## src/rtl/constants.svh

```systemverilog
// Shared constants for the interval timer: bus widths, the default device number
// and PDP-10 style bit positions, where bit 0 is the MSB and bit 35 the LSB.
`ifndef IO_INTERVAL_TIMER_CONSTANTS_SVH
`define IO_INTERVAL_TIMER_CONSTANTS_SVH

`define WORD   [35:0]
`define DEVICE [6:0]

`define WORD_W         36
`define COUNTER_W      18
`define DEVNUM_DEFAULT 7'o020

`define CONI_OVERRUN_BIT    30
`define CONI_DONE_BIT       31
`define CONO_CLEAR_DONE_BIT 31
`define CON_ENABLE_BIT      32
`define CON_PI_LEVEL_MSB    33
`define CON_PI_LEVEL_LSB    35
`define DATA_FIRST_BIT      18

`endif

```

## src/rtl/io_interval_timer_pkg.sv

```systemverilog
// Types, vector indices and the PI decode helper shared by the interval timer,
// its bus interface and its prescaler.
`include "constants.svh"

package io_interval_timer_pkg;

  localparam int WORD_W    = `WORD_W;
  localparam int COUNTER_W = `COUNTER_W;

  // Vector indices of the PDP-10 numbered status/control fields.
  localparam int OVERRUN_IX  = WORD_W - 1 - `CONI_OVERRUN_BIT;
  localparam int DONE_IX     = WORD_W - 1 - `CONI_DONE_BIT;
  localparam int CLEAR_IX    = WORD_W - 1 - `CONO_CLEAR_DONE_BIT;
  localparam int ENABLE_IX   = WORD_W - 1 - `CON_ENABLE_BIT;
  localparam int LEVEL_IX    = WORD_W - 1 - `CON_PI_LEVEL_LSB;
  localparam int LEVEL_W     = `CON_PI_LEVEL_LSB - `CON_PI_LEVEL_MSB + 1;
  localparam int DATA_LSB_IX = WORD_W - 1 - (`DATA_FIRST_BIT + COUNTER_W - 1);

  typedef logic [WORD_W-1:0]    word_t;
  typedef logic [6:0]           device_t;
  typedef logic [COUNTER_W-1:0] counter_t;
  typedef logic [LEVEL_W-1:0]   pi_level_t;
  typedef logic [1:7]           pi_bus_t;

  typedef struct packed {
    logic      overrun;
    logic      done;
    logic      enable;
    pi_level_t level;
  } status_t;

  function automatic pi_bus_t pi_decode(input logic done, input pi_level_t level);
    pi_bus_t pi;
    for (int l = 1; l <= 7; l++) begin
      pi[l] = done && (level == pi_level_t'(l));
    end
    return pi;
  endfunction

endpackage

```

## src/rtl/io_prescaler.sv

```systemverilog
// Divides clk by PRESCALE: counts 0..PRESCALE-1 while enabled and flags the wrap cycle.
module io_prescaler #(
  parameter int PRESCALE = 100
) (
  input  logic clk,
  input  logic reset,
  input  logic enable,
  input  logic clear,
  output logic tick
);
  localparam int CW = (PRESCALE > 1) ? $clog2(PRESCALE) : 1;
  localparam logic [CW-1:0] LAST = CW'(PRESCALE - 1);

  logic [CW-1:0] r_count;

  // A clear (interval reload) suppresses the wrap so the reload wins over a tick.
  assign tick = enable && !clear && (r_count == LAST);

  always_ff @(posedge clk) begin
    if (reset || clear) begin
      r_count <= '0;
    end else if (enable) begin
      r_count <= (r_count == LAST) ? '0 : r_count + 1'b1;
    end
  end
endmodule

```

## src/rtl/io_interval_timer.sv

```systemverilog
// Interval timer I/O device: DATAO/DATAI reach the 18-bit interval counter, CONO/CONI
// the ENABLE/DONE/OVERRUN/PI-level status; DONE raises a priority interrupt request.
`include "constants.svh"

module io_interval_timer
  import io_interval_timer_pkg::*;
#(
  parameter logic `DEVICE DEVNUM   = `DEVNUM_DEFAULT,
  parameter int           PRESCALE = 100
) (
  input  logic         clk,
  input  logic         reset,
  input  logic `DEVICE io_dev,
  input  logic         io_cond,
  input  logic         io_read,
  input  logic         io_write,
  input  logic `WORD   io_write_data,
  output logic `WORD   io_read_data,
  output logic         io_read_ack,
  output logic         io_write_ack,
  output logic         io_nxd,
  output pi_bus_t      io_pi
);
  logic     w_req, w_match, w_is_wr, w_is_rd, w_first;
  logic     w_datao, w_cono, w_tick, w_expire, w_presc_en;
  logic     w_unused_wdata;
  counter_t r_interval, r_counter, w_interval_nxt, w_counter_nxt;
  status_t  r_status, w_status_nxt;
  logic     r_req_seen;
  word_t    w_coni, w_datai;
  word_t    r_read_data;
  logic     r_read_ack, r_write_ack, r_nxd;
  pi_bus_t  r_pi;

  // A simultaneous read and write is treated as a write.
  assign w_req   = io_read | io_write;
  assign w_is_wr = io_write;
  assign w_is_rd = io_read & ~io_write;
  assign w_match = (io_dev == DEVNUM);
  assign w_first = w_req & ~r_req_seen;
  assign w_datao = w_first & w_is_wr & w_match & ~io_cond;
  assign w_cono  = w_first & w_is_wr & w_match & io_cond;

  assign w_presc_en = r_status.enable && (r_interval != '0);
  assign w_expire   = w_tick && (r_counter == counter_t'(1));
  assign w_unused_wdata = ^io_write_data[WORD_W-1:DATA_LSB_IX+COUNTER_W];

  io_prescaler #(.PRESCALE(PRESCALE)) u_prescaler (
    .clk    (clk),
    .reset  (reset),
    .enable (w_presc_en),
    .clear  (w_datao),
    .tick   (w_tick)
  );

  always_comb begin
    w_coni                            = '0;
    w_coni[OVERRUN_IX]                = r_status.overrun;
    w_coni[DONE_IX]                   = r_status.done;
    w_coni[ENABLE_IX]                 = r_status.enable;
    w_coni[LEVEL_IX +: LEVEL_W]       = r_status.level;
    w_datai                           = '0;
    w_datai[DATA_LSB_IX +: COUNTER_W] = r_counter;
  end

  always_comb begin
    // NOTE: every next-state value gets a default first, so no path leaves it unassigned and no latch is inferred.
    w_interval_nxt = r_interval;
    w_counter_nxt  = r_counter;
    w_status_nxt   = r_status;

    if (w_datao) begin
      w_interval_nxt = io_write_data[DATA_LSB_IX +: COUNTER_W];
      w_counter_nxt  = io_write_data[DATA_LSB_IX +: COUNTER_W];
    end else if (w_tick) begin
      if (r_counter == counter_t'(1)) w_counter_nxt = r_interval;
      else if (r_counter != '0)       w_counter_nxt = r_counter - 1'b1;
    end

    if (w_cono) begin
      w_status_nxt.enable = io_write_data[ENABLE_IX];
      w_status_nxt.level  = io_write_data[LEVEL_IX +: LEVEL_W];
      if (io_write_data[CLEAR_IX]) begin
        w_status_nxt.done    = 1'b0;
        w_status_nxt.overrun = 1'b0;
      end
    end

    // Expiry is applied last so it overrides a clear arriving on the same cycle.
    if (w_expire) begin
      w_status_nxt.done = 1'b1;
      if (r_status.done) w_status_nxt.overrun = 1'b1;
    end
  end

  always_ff @(posedge clk) begin
    // NOTE: state uses non-blocking assignments so every flop updates from the same pre-edge values.
    if (reset) begin
      r_req_seen  <= 1'b0;
      r_interval  <= '0;
      r_counter   <= '0;
      r_status    <= '0;
      r_read_data <= '0;
      r_read_ack  <= 1'b0;
      r_write_ack <= 1'b0;
      r_nxd       <= 1'b0;
      r_pi        <= '0;
    end else begin
      r_req_seen  <= w_req;
      r_interval  <= w_interval_nxt;
      r_counter   <= w_counter_nxt;
      r_status    <= w_status_nxt;
      r_read_ack  <= w_is_rd & w_match;
      r_write_ack <= w_is_wr & w_match;
      r_nxd       <= w_req & ~w_match;
      r_read_data <= (w_is_rd & w_match) ? (io_cond ? w_coni : w_datai) : '0;
      r_pi        <= pi_decode(w_status_nxt.done, w_status_nxt.level);
    end
  end

  assign io_read_data = r_read_data;
  assign io_read_ack  = r_read_ack;
  assign io_write_ack = r_write_ack;
  assign io_nxd       = r_nxd;
  assign io_pi        = r_pi;
endmodule

```

## config.mk

```make
export PLATFORM = ihp-sg13g2
export DESIGN_NAME = io_interval_timer
export DESIGN_NICKNAME = d
export VERILOG_FILES = /design/src/rtl/io_interval_timer_pkg.sv /design/src/rtl/io_prescaler.sv /design/src/rtl/io_interval_timer.sv
export VERILOG_INCLUDE_DIRS = /design/src /design/src/rtl
export SDC_FILE = /design/constraint.sdc
export NUM_CORES = 1
export LEC_CHECK = 0
export BUFFER_PORTS_ARGS = -buffer_cell sg13g2_buf_2
export CAP_MARGIN = 15
export CELL_PAD_IN_SITES_DETAIL_PLACEMENT = 0
export CELL_PAD_IN_SITES_GLOBAL_PLACEMENT = 1
export CORE_MARGIN = 22
export CORE_UTILIZATION = 40
export CTS_BUF_LIST = sg13g2_buf_8
export DETAILED_ROUTE_END_ITERATION = 7
export PLACE_DENSITY_LB_ADDON = 0.1
export SYNTH_ARGS = -nofsm -noshare
export SYNTH_HDL_FRONTEND = slang
export SYNTH_HIERARCHICAL = 1
export SYNTH_SLANG_ARGS = --single-unit
```

## constraint.sdc

```tcl
create_clock -name clk -period 1.7 [get_ports clk]
set_input_delay 0 -clock clk [delete_from_list [all_inputs] [get_ports clk]]
set_output_delay 0 -clock clk [all_outputs]
set_load 0.02 [all_outputs]
```

==> results of run 1 <==
[registers in the layout, indices dropped and copies added, names as in the netlist]
name	cells
io_read_data	18
r_counter	18
r_interval	18
io_pi	7
u_prescaler/r_count	7
r_status	6
io_nxd	1
io_read_ack	1
io_write_ack	1
r_req_seen	1
[area by class of cell]
type	instances	area, um2	area share, %
Clock inverter	2	10.9	0.115
Inverter	7	39.9	0.420
Sequential cell	78	3820	40.3
Timing Repair Buffer	151	1440	15.2
Tie cell	96	697	7.34
Clock buffer	17	401	4.22
Multi-Input combinational cell	312	3080	32.4
[cell families (layout without fill, tap and decap cells)]
logic type / Yosys count / after routing
other: 3 / 96
and+or+nand+nor: 208 / 208
AOI/OAI and AO/OA: 90 / 90
xor gates and xnor gates: 11 / 11
DFF: 78 / 78
muxes: 3 / 3
buffers and inverters: 42 / 177
[cells in the final DEF (no fill, tap or decap), drive strengths merged]
master,n
buf,147
tiehi,78
dfrbpq,78
nand2,61
a21oi,48
nor2,32
and2,26
o21ai,23
dlygate4sd3,21
tielo,18
nor3,17
nand3,11
nor4,11
nand3b,9
inv,9
nand2b,9
a21o,7
a221oi,7
xor2,7
nor2b,6
nand4,6
or3,5
a22oi,5
and3,5
xnor2,4
and4,4
or4,3
mux2,3
or2,3
[metal layers]
| metal | wire length (um) | GRT usage [%] | vias to the layer above |
|---|---|---|---|
| Metal1 | - | - | 1917 |
| Metal2 | 7910 | 16.0 | 1628 |
| Metal3 | 8140 | 12.7 | 48 |
| Metal4 | 320 | 0 | 0 |
| Metal5 | 0 | 0 | - |
[metrics by stage]
step | util, % | worst slack (ps) | cell area, um2 | power [mW]
finish | 53.6 | 103 | 9500 | 3.84
global route | 53.6 | -3.46 | 9500 | 3.94
CTS | 53.2 | 56.3 | 9430 | 3.86
detailed placement | 48.7 | -60.3 | 8640 | 2.61
global placement | 48.7 | -19.0 | 8640 | 2.61
floorplan | - | 57.9 | 7880 | 2.58
[tightest hold or removal path, cell delays in order]
cell and delay (ps):
buf_2 110, nor2_1 80, and2_1 80
[power breakdown]
group          total, mW  switching, mW  internal (mW)
registers           2.49        0.00107           2.49
logic              0.136         0.0807         0.0551
clock network       1.22          0.485          0.730
total               3.84          0.567           3.27
[timing repair]
action                                  CTS  global route
endpoints found under the setup margin   24            20
pin swaps                                 0             2
hold endpoints to repair                 29             0
resized for setup                         5             6
setup buffers                             0             4
hold buffers                             21             0
[worst paths after layout]
kind / start / to / slack (ps) / depth (start not counted)
setup reg to reg: r_interval[9] / r_counter[2] / 100 / 15
hold / removal: io_cond / io_read_data[6] / 70 / 3
hold reg to reg: r_status[5] / r_status[5] / 320 / 2
setup / recovery: r_interval[9] / r_counter[2] / 100 / 15
==> run summary, run 1 <==
CTS buffer count = 17
Ys flop type = dfrbpq_1
Register area share after synthesis = 53.1%
DRT iter0 DRCs = 199
DP HPWL = 13100 um
Die height = 178 um
DR WL/cell = 24.7 um
Setup Skew = 16.8 ps
Port Buffer Count = 57
Compound-Gate Fraction of Synth Area = 12.5%
Synthesized-area fraction occupied by and/or/nand/nor cells = 26.5%
DP Cell Count = 619
Biggest cell delay along the critical path = 180 ps
Largest family of logic cells by synthesized area = simple AND/OR/NAND/NOR gates
Power Dens Cells = 404 nW/um2
Global route total overflow = 0
Max-cap viol count = 0
Post-route minimum period = 1600 ps
Crit path cell chain = nor4_2, buf_2, nand3_1, nor4_1, nor2b_1, and3_2, nand2b_2, nor3_2, inv_2, buf_1, nor2_1, nand2_1, a22oi_1, or3_1, a21oi_1
Final clock period utilization by the worst path = 94.0%
Mapped Area = 7200 um2
Io pins = 94
Hold crit path type = primary input to flop
Clock Latency Late Sink = 230 ps
Reg clk slew, reported paths = 30 ps
Post-Synthesis Cells = 435
Mapped Avg Cell Area = 16.6 um2
Max-fanout violation count = 1
Root Buffer = buf_8
Via count = 3593
CP Launch Type = flop
WP buf/inv = 3
Final setup vio count = 0
Fmax = 626 MHz
DR vias/cell = 5.42
DRC Markers = 0
Total negative slack = 0 ps
Unrepaired setup endpoints after global routing = true
Commonest cells post-synth = 78 x dfrbpq_1, 60 x nand2_1, 46 x a21oi_1, 32 x buf_1, 32 x nor2_1
Normalized max-slew margin = 88.3%
Most numerous cell in the Yosys netlist = dfrbpq_1
Crit. End Element = flop
Failing checks = max-fanout violations
Xor/xnor share of the synthesized area = 2.22%
Area growth syn-to-layout = 31.9%
First-pass GRT wire length = 24900 um
Clk sinks = 78
Netlist cell types = 37
Final Hold Vio Count = 0
Cell Rows = 35
Mux contribution to synthesized area = 0.756%
Total core area = 17700 um2
Critical path's top delay family = simple AND/OR/NAND/NOR gates
Clock buffer depth = 2
Ranking of synthesized cells by area = dfrbpq_1 53%, nand2_1 6.0%, a21oi_1 5.8%, and2_1 3.3%, buf_1 3.2%
Placer Congestion = 0.553
CP Class = flop to flop
Status = finished with violations
Min Hold Slack = 74.9 ps
Max Fanout on Critical Path = 5
Fin nets = 711
Worst slew pin tran = 293 ps
CP max-delay cell = dfrbpq_1
DRT Wirelength = 16400 um
Pin count of the biggest net entering global routing = 17
Max Slew Vio Count = 0
Crit path DAT = 1700 ps
Required time worst endpoint = 1810 ps
Seq cells post-synth = 78
CTS tree = built
Die span in x = 178 um
Synth warnings = 4
Final ANT Viol Nets = 0
Worst IR Drop VDD = 8.56 mV
Total track usage = 7.09%
Top-area cell type share of the netlist area = 53.1%
Initial Util = 40.6%
Area of the die = 31700 um2
Initial antenna violation count = 0
TritonRoute pass-1 iters = 4
Leak = 558 nW
Non-Filler Instances = 663
Vias in the first global route = 3812
Final antenna diode count = 0
Htree depth = 4
Share of cells above drive strength 1 = 15.8%
# Taps = 0
Post-synth top area cell = dfrbpq_1
Fill count = 1028
Note: power is estimated with default switching activity, not from simulation.
==> run 2: changes to the inputs <==
Settings changed: ABC_AREA from default to 1, CORE_UTILIZATION 40 to 39.
==> run summary, run 2 <==
Normalized max-slew margin = 87.6% (was 88.3%)
Hold crit path type = primary input to flop (unchanged)
DRT iter0 DRCs = 65 (was 199)
Most numerous cell in the Yosys netlist = nand2_1 (was dfrbpq_1)
Most common cell after layout, fill and taps aside = nand2_1 (was tiehi)
Max-cap viol count = 0 (unchanged)
Ys flop type = dfrbpq_1 (unchanged)
Mapped Area = 7170 um2 (was 7200 um2)
Die height = 180 um (was 178 um)
Die span in x = 180 um (was 178 um)
Port Buffer Count = 57 (unchanged)
Post-synth top area cell = dfrbpq_1 (unchanged)
Netlist cell types = 28 (was 37)
Power Internal = 3.26 mW (was 3.27 mW)
Crit path cell chain = or4_1, nor3_1, a21oi_2, nand2_2, inv_1, nand2_1, nor4_1, buf_2, buf_1, nand2_1, nand2_2, inv_2, buf_4, nor2b_1, a21oi_1 (was nor4_2, buf_2, nand3_1, nor4_1, nor2b_1, and3_2, nand2b_2, nor3_2, inv_2, buf_1, nor2_1, nand2_1, a22oi_1, or3_1, a21oi_1)
Cell Rows = 35 (unchanged)
Max Slew Vio Count = 0 (unchanged)
CTS tree = built (unchanged)
Crit. End Element = flop (unchanged)
Non-Filler Instances = 675 (was 663)
Total core area = 17900 um2 (was 17700 um2)
Clock Latency Late Sink = 230 ps (about the same)
Placer Congestion = 0.530 (was 0.553)
First-pass GRT wire length = 23300 um (was 24900 um)
Most frequent cells in the layout = 98 x nand2_1, 78 x dfrbpq_1, 78 x tiehi, 62 x buf_2, 54 x nor2_1 (was 78 x tiehi, 76 x dfrbpq_1, 65 x buf_2, 62 x buf_1, 60 x nand2_1)
Total negative slack = 0 ps (unchanged)
Ranking of synthesized cells by area = dfrbpq_1 53%, nand2_1 9.9%, a21oi_1 6.8%, nor2_1 5.5%, o21ai_1 3.4% (was dfrbpq_1 53%, nand2_1 6.0%, a21oi_1 5.8%, and2_1 3.3%, buf_1 3.2%)
WP buf/inv = 5 (was 3)
Pin count of the biggest net entering global routing = 17 (unchanged)
Share of cells above drive strength 1 = 15.9% (was 15.8%)
Total track usage = 6.57% (was 7.09%)
Worst slew pin tran = 310 ps (was 293 ps)
Mapped Avg Cell Area = 14.9 um2 (was 16.6 um2)
Dpl ws = 106 ps (was -60.3 ps)
Levels on crit path = 15 (unchanged)
CP Class = flop to flop (unchanged)
Multi-input gate area = 2850 um2 (was 3080 um2)
Hold path depth = 3 (unchanged)
Fin nets = 723 (was 711)
Final setup vio count = 0 (unchanged)
Post-Synthesis Cells = 482 (was 435)
Commonest cells post-synth = 98 x nand2_1, 78 x dfrbpq_1, 54 x a21oi_1, 54 x nor2_1, 33 x inv_1 (was 78 x dfrbpq_1, 60 x nand2_1, 46 x a21oi_1, 32 x buf_1, 32 x nor2_1)
Initial antenna violation count = 0 (unchanged)
DRC Markers = 0 (unchanged)
Biggest cell delay along the critical path = 220 ps (was 180 ps)
TritonRoute pass-1 iters = 4 (unchanged)
Reg clk slew, reported paths = 30 ps (about the same)
Required time worst endpoint = 1790 ps (was 1810 ps)
Register area share after synthesis = 53.3% (was 53.1%)
Metal4 wire len = 115 um (was 320 um)
DRT Wirelength = 15000 um (was 16400 um)
Post-CTS setup buffer count = 0 (unchanged)
Metal2 Routed Length = 7720 um (was 7910 um)
Failing checks = max-fanout violations (unchanged)
Clock power share = 32.0% (was 31.7%)
Unrepaired setup endpoints after global routing = false (was true)
Status = finished with violations (unchanged)
Htree depth = 4 (unchanged)
Switching power = 0.576 mW (was 0.567 mW)
Leak = 582 nW (was 558 nW)
DP Cell Count = 645 (was 619)
Top-area cell type share of the netlist area = 53.3% (was 53.1%)
Max-fanout violation count = 1 (unchanged)
Final Hold Vio Count = 0 (unchanged)
Worst reg2reg setup slack = 170 ps (was 100 ps)
CP Launch Type = flop (unchanged)
Root Buffer = buf_8 (unchanged)
Final worst setup slack = 172 ps (was 103 ps)
DR WL/cell = 22.2 um (was 24.7 um)
Initial Util = 40.0% (was 40.6%)
Via count = 3374 (was 3593)
Area of the die = 32200 um2 (was 31700 um2)
Worst IR Drop VDD = 5.88 mV (was 8.56 mV)
Fill count = 1111 (was 1028)
Min Hold Slack = 11.3 ps (was 74.9 ps)
Setup Skew = 3.97 ps (was 16.8 ps)
Vias in the first global route = 3705 (was 3812)
Top Layer Used = Metal4 (unchanged)
Power Dens Cells = 424 nW/um2 (was 404 nW/um2)
Metal3 wire length = 7150 um (was 8140 um)
Final antenna diode count = 0 (unchanged)
Final clock period utilization by the worst path = 89.9% (was 94.0%)
Sw frac = 15.0% (was 14.8%)
Finished layout cell area = 9050 um2 (was 9500 um2)
Clock buffer depth = 2 (unchanged)
Combinational share of power = 3.1% (was 3.5%)
Critical path's top delay family = simple AND/OR/NAND/NOR gates (unchanged)
Worst R2R Path Depth = 15 (unchanged)
Fmax = 654 MHz (was 626 MHz)
DP HPWL = 12200 um (was 13100 um)
Global route total overflow = 0 (unchanged)
Max Fanout on Critical Path = 5 (unchanged)
# Taps = 0 (unchanged)
Seq cells post-synth = 78 (unchanged)
Clk sinks = 78 (unchanged)
FF/Latch Area = 3820 um2 (about the same)
Placed cell area = 8450 um2 (was 8640 um2)
Post-route minimum period = 1530 ps (was 1600 ps)
CTS buffer count = 17 (unchanged)
Area growth syn-to-layout = 26.3% (was 31.9%)
Io pins = 94 (unchanged)
DR vias/cell = 5.00 (was 5.42)
Flop pwr share = 64.8% (about the same)
Final ANT Viol Nets = 0 (unchanged)
CP max-delay cell = or4_1 (was dfrbpq_1)
Crit path DAT = 1620 ps (was 1700 ps)
Synth warnings = 4 (unchanged)
-- run 2: cell count changes in the layout (fill, tap and decap cells not counted), moves of 10 or more --
| cell | delta |
|---|---|
| nand2_1 | +38 |
| inv_1 | +27 |
| and2_1 | -23 |
| nor2_1 | +22 |
| buf_1 | -21 |
| nand3_1 | +14 |
| nor2b_1 | +13 |
| dlygate4sd3_1 | -10 |
-- run 2: worst register-to-register path, stage by stage (launching register included) --
cell and delay (ps):
dfrbpq_1 190, or4_1 220, nor3_1 120, a21oi_2 100, nand2_2 40, inv_1 40, nand2_1 50, nor4_1 50
buf_2 80, buf_1 70, nand2_1 50, nand2_2 80, inv_2 50, buf_4 100, nor2b_1 40, a21oi_1 100
-- run 2: cell type report --
type,instances,share of cell area [%]
repair buffers,116,11.8
clock buffers,17,4.43
clock inverters,2,0.120
flip-flops and latches,78,42.2
multi-input cells,329,31.4
tie cells,96,7.70
inverters,37,2.30
-- run 2: final timing paths --
| path | startpoint | end |
|---|---|---|
| min | io_write | r_req_seen |
| max reg2reg | r_interval[13] | r_counter[7] |
| min reg2reg | u_prescaler/r_count[6] | u_prescaler/r_count[6] |
| max | r_interval[13] | r_counter[7] |
-- run 2: through the flow --
step	utilization (%)	power [mW]
after floorplan	-	2.58
after global placement	47.2	2.61
after detailed placement	47.2	2.61
after CTS	50.5	3.87
after global routing	50.6	3.96
final	50.6	3.84
-- run 2: kinds of logic after synthesis --
family	after synthesis	share of synthesized area [%]
simple gates	241	28.0
compound gates	83	10.6
flops	78	53.3
buf+inv	72	6.73
xor+xnor	5	1.01
other cells	3	0.304
-- run 2: power by group through the flow --
stage / Combinational, mW / Clock [mW] / Sequential, mW
2_1_floorplan: 0.0716 / 0 / 2.51
3_3_place_gp: 0.100 / 0 / 2.51
3_5_place_dp: 0.100 / 0 / 2.51
4_1_cts: 0.116 / 1.26 / 2.49
5_1_grt: 0.135 / 1.34 / 2.49
6_report: 0.121 / 1.23 / 2.49
-- run 2: what timing repair did --
| item | in CTS | in global routing |
|---|---|---|
| hold buffers | 11 | 0 |
| endpoints found under the setup margin | 0 | 12 |
| gates resized for setup | 0 | 3 |
| hold endpoints to repair | 16 | 0 |
-- run 2: metal layers --
metal | vias up | global-route usage (%)
Metal1 | 1891 | -
Metal2 | 1455 | 15.4
Metal3 | 28 | 11.4
Metal4 | 0 | 0
Metal5 | - | 0
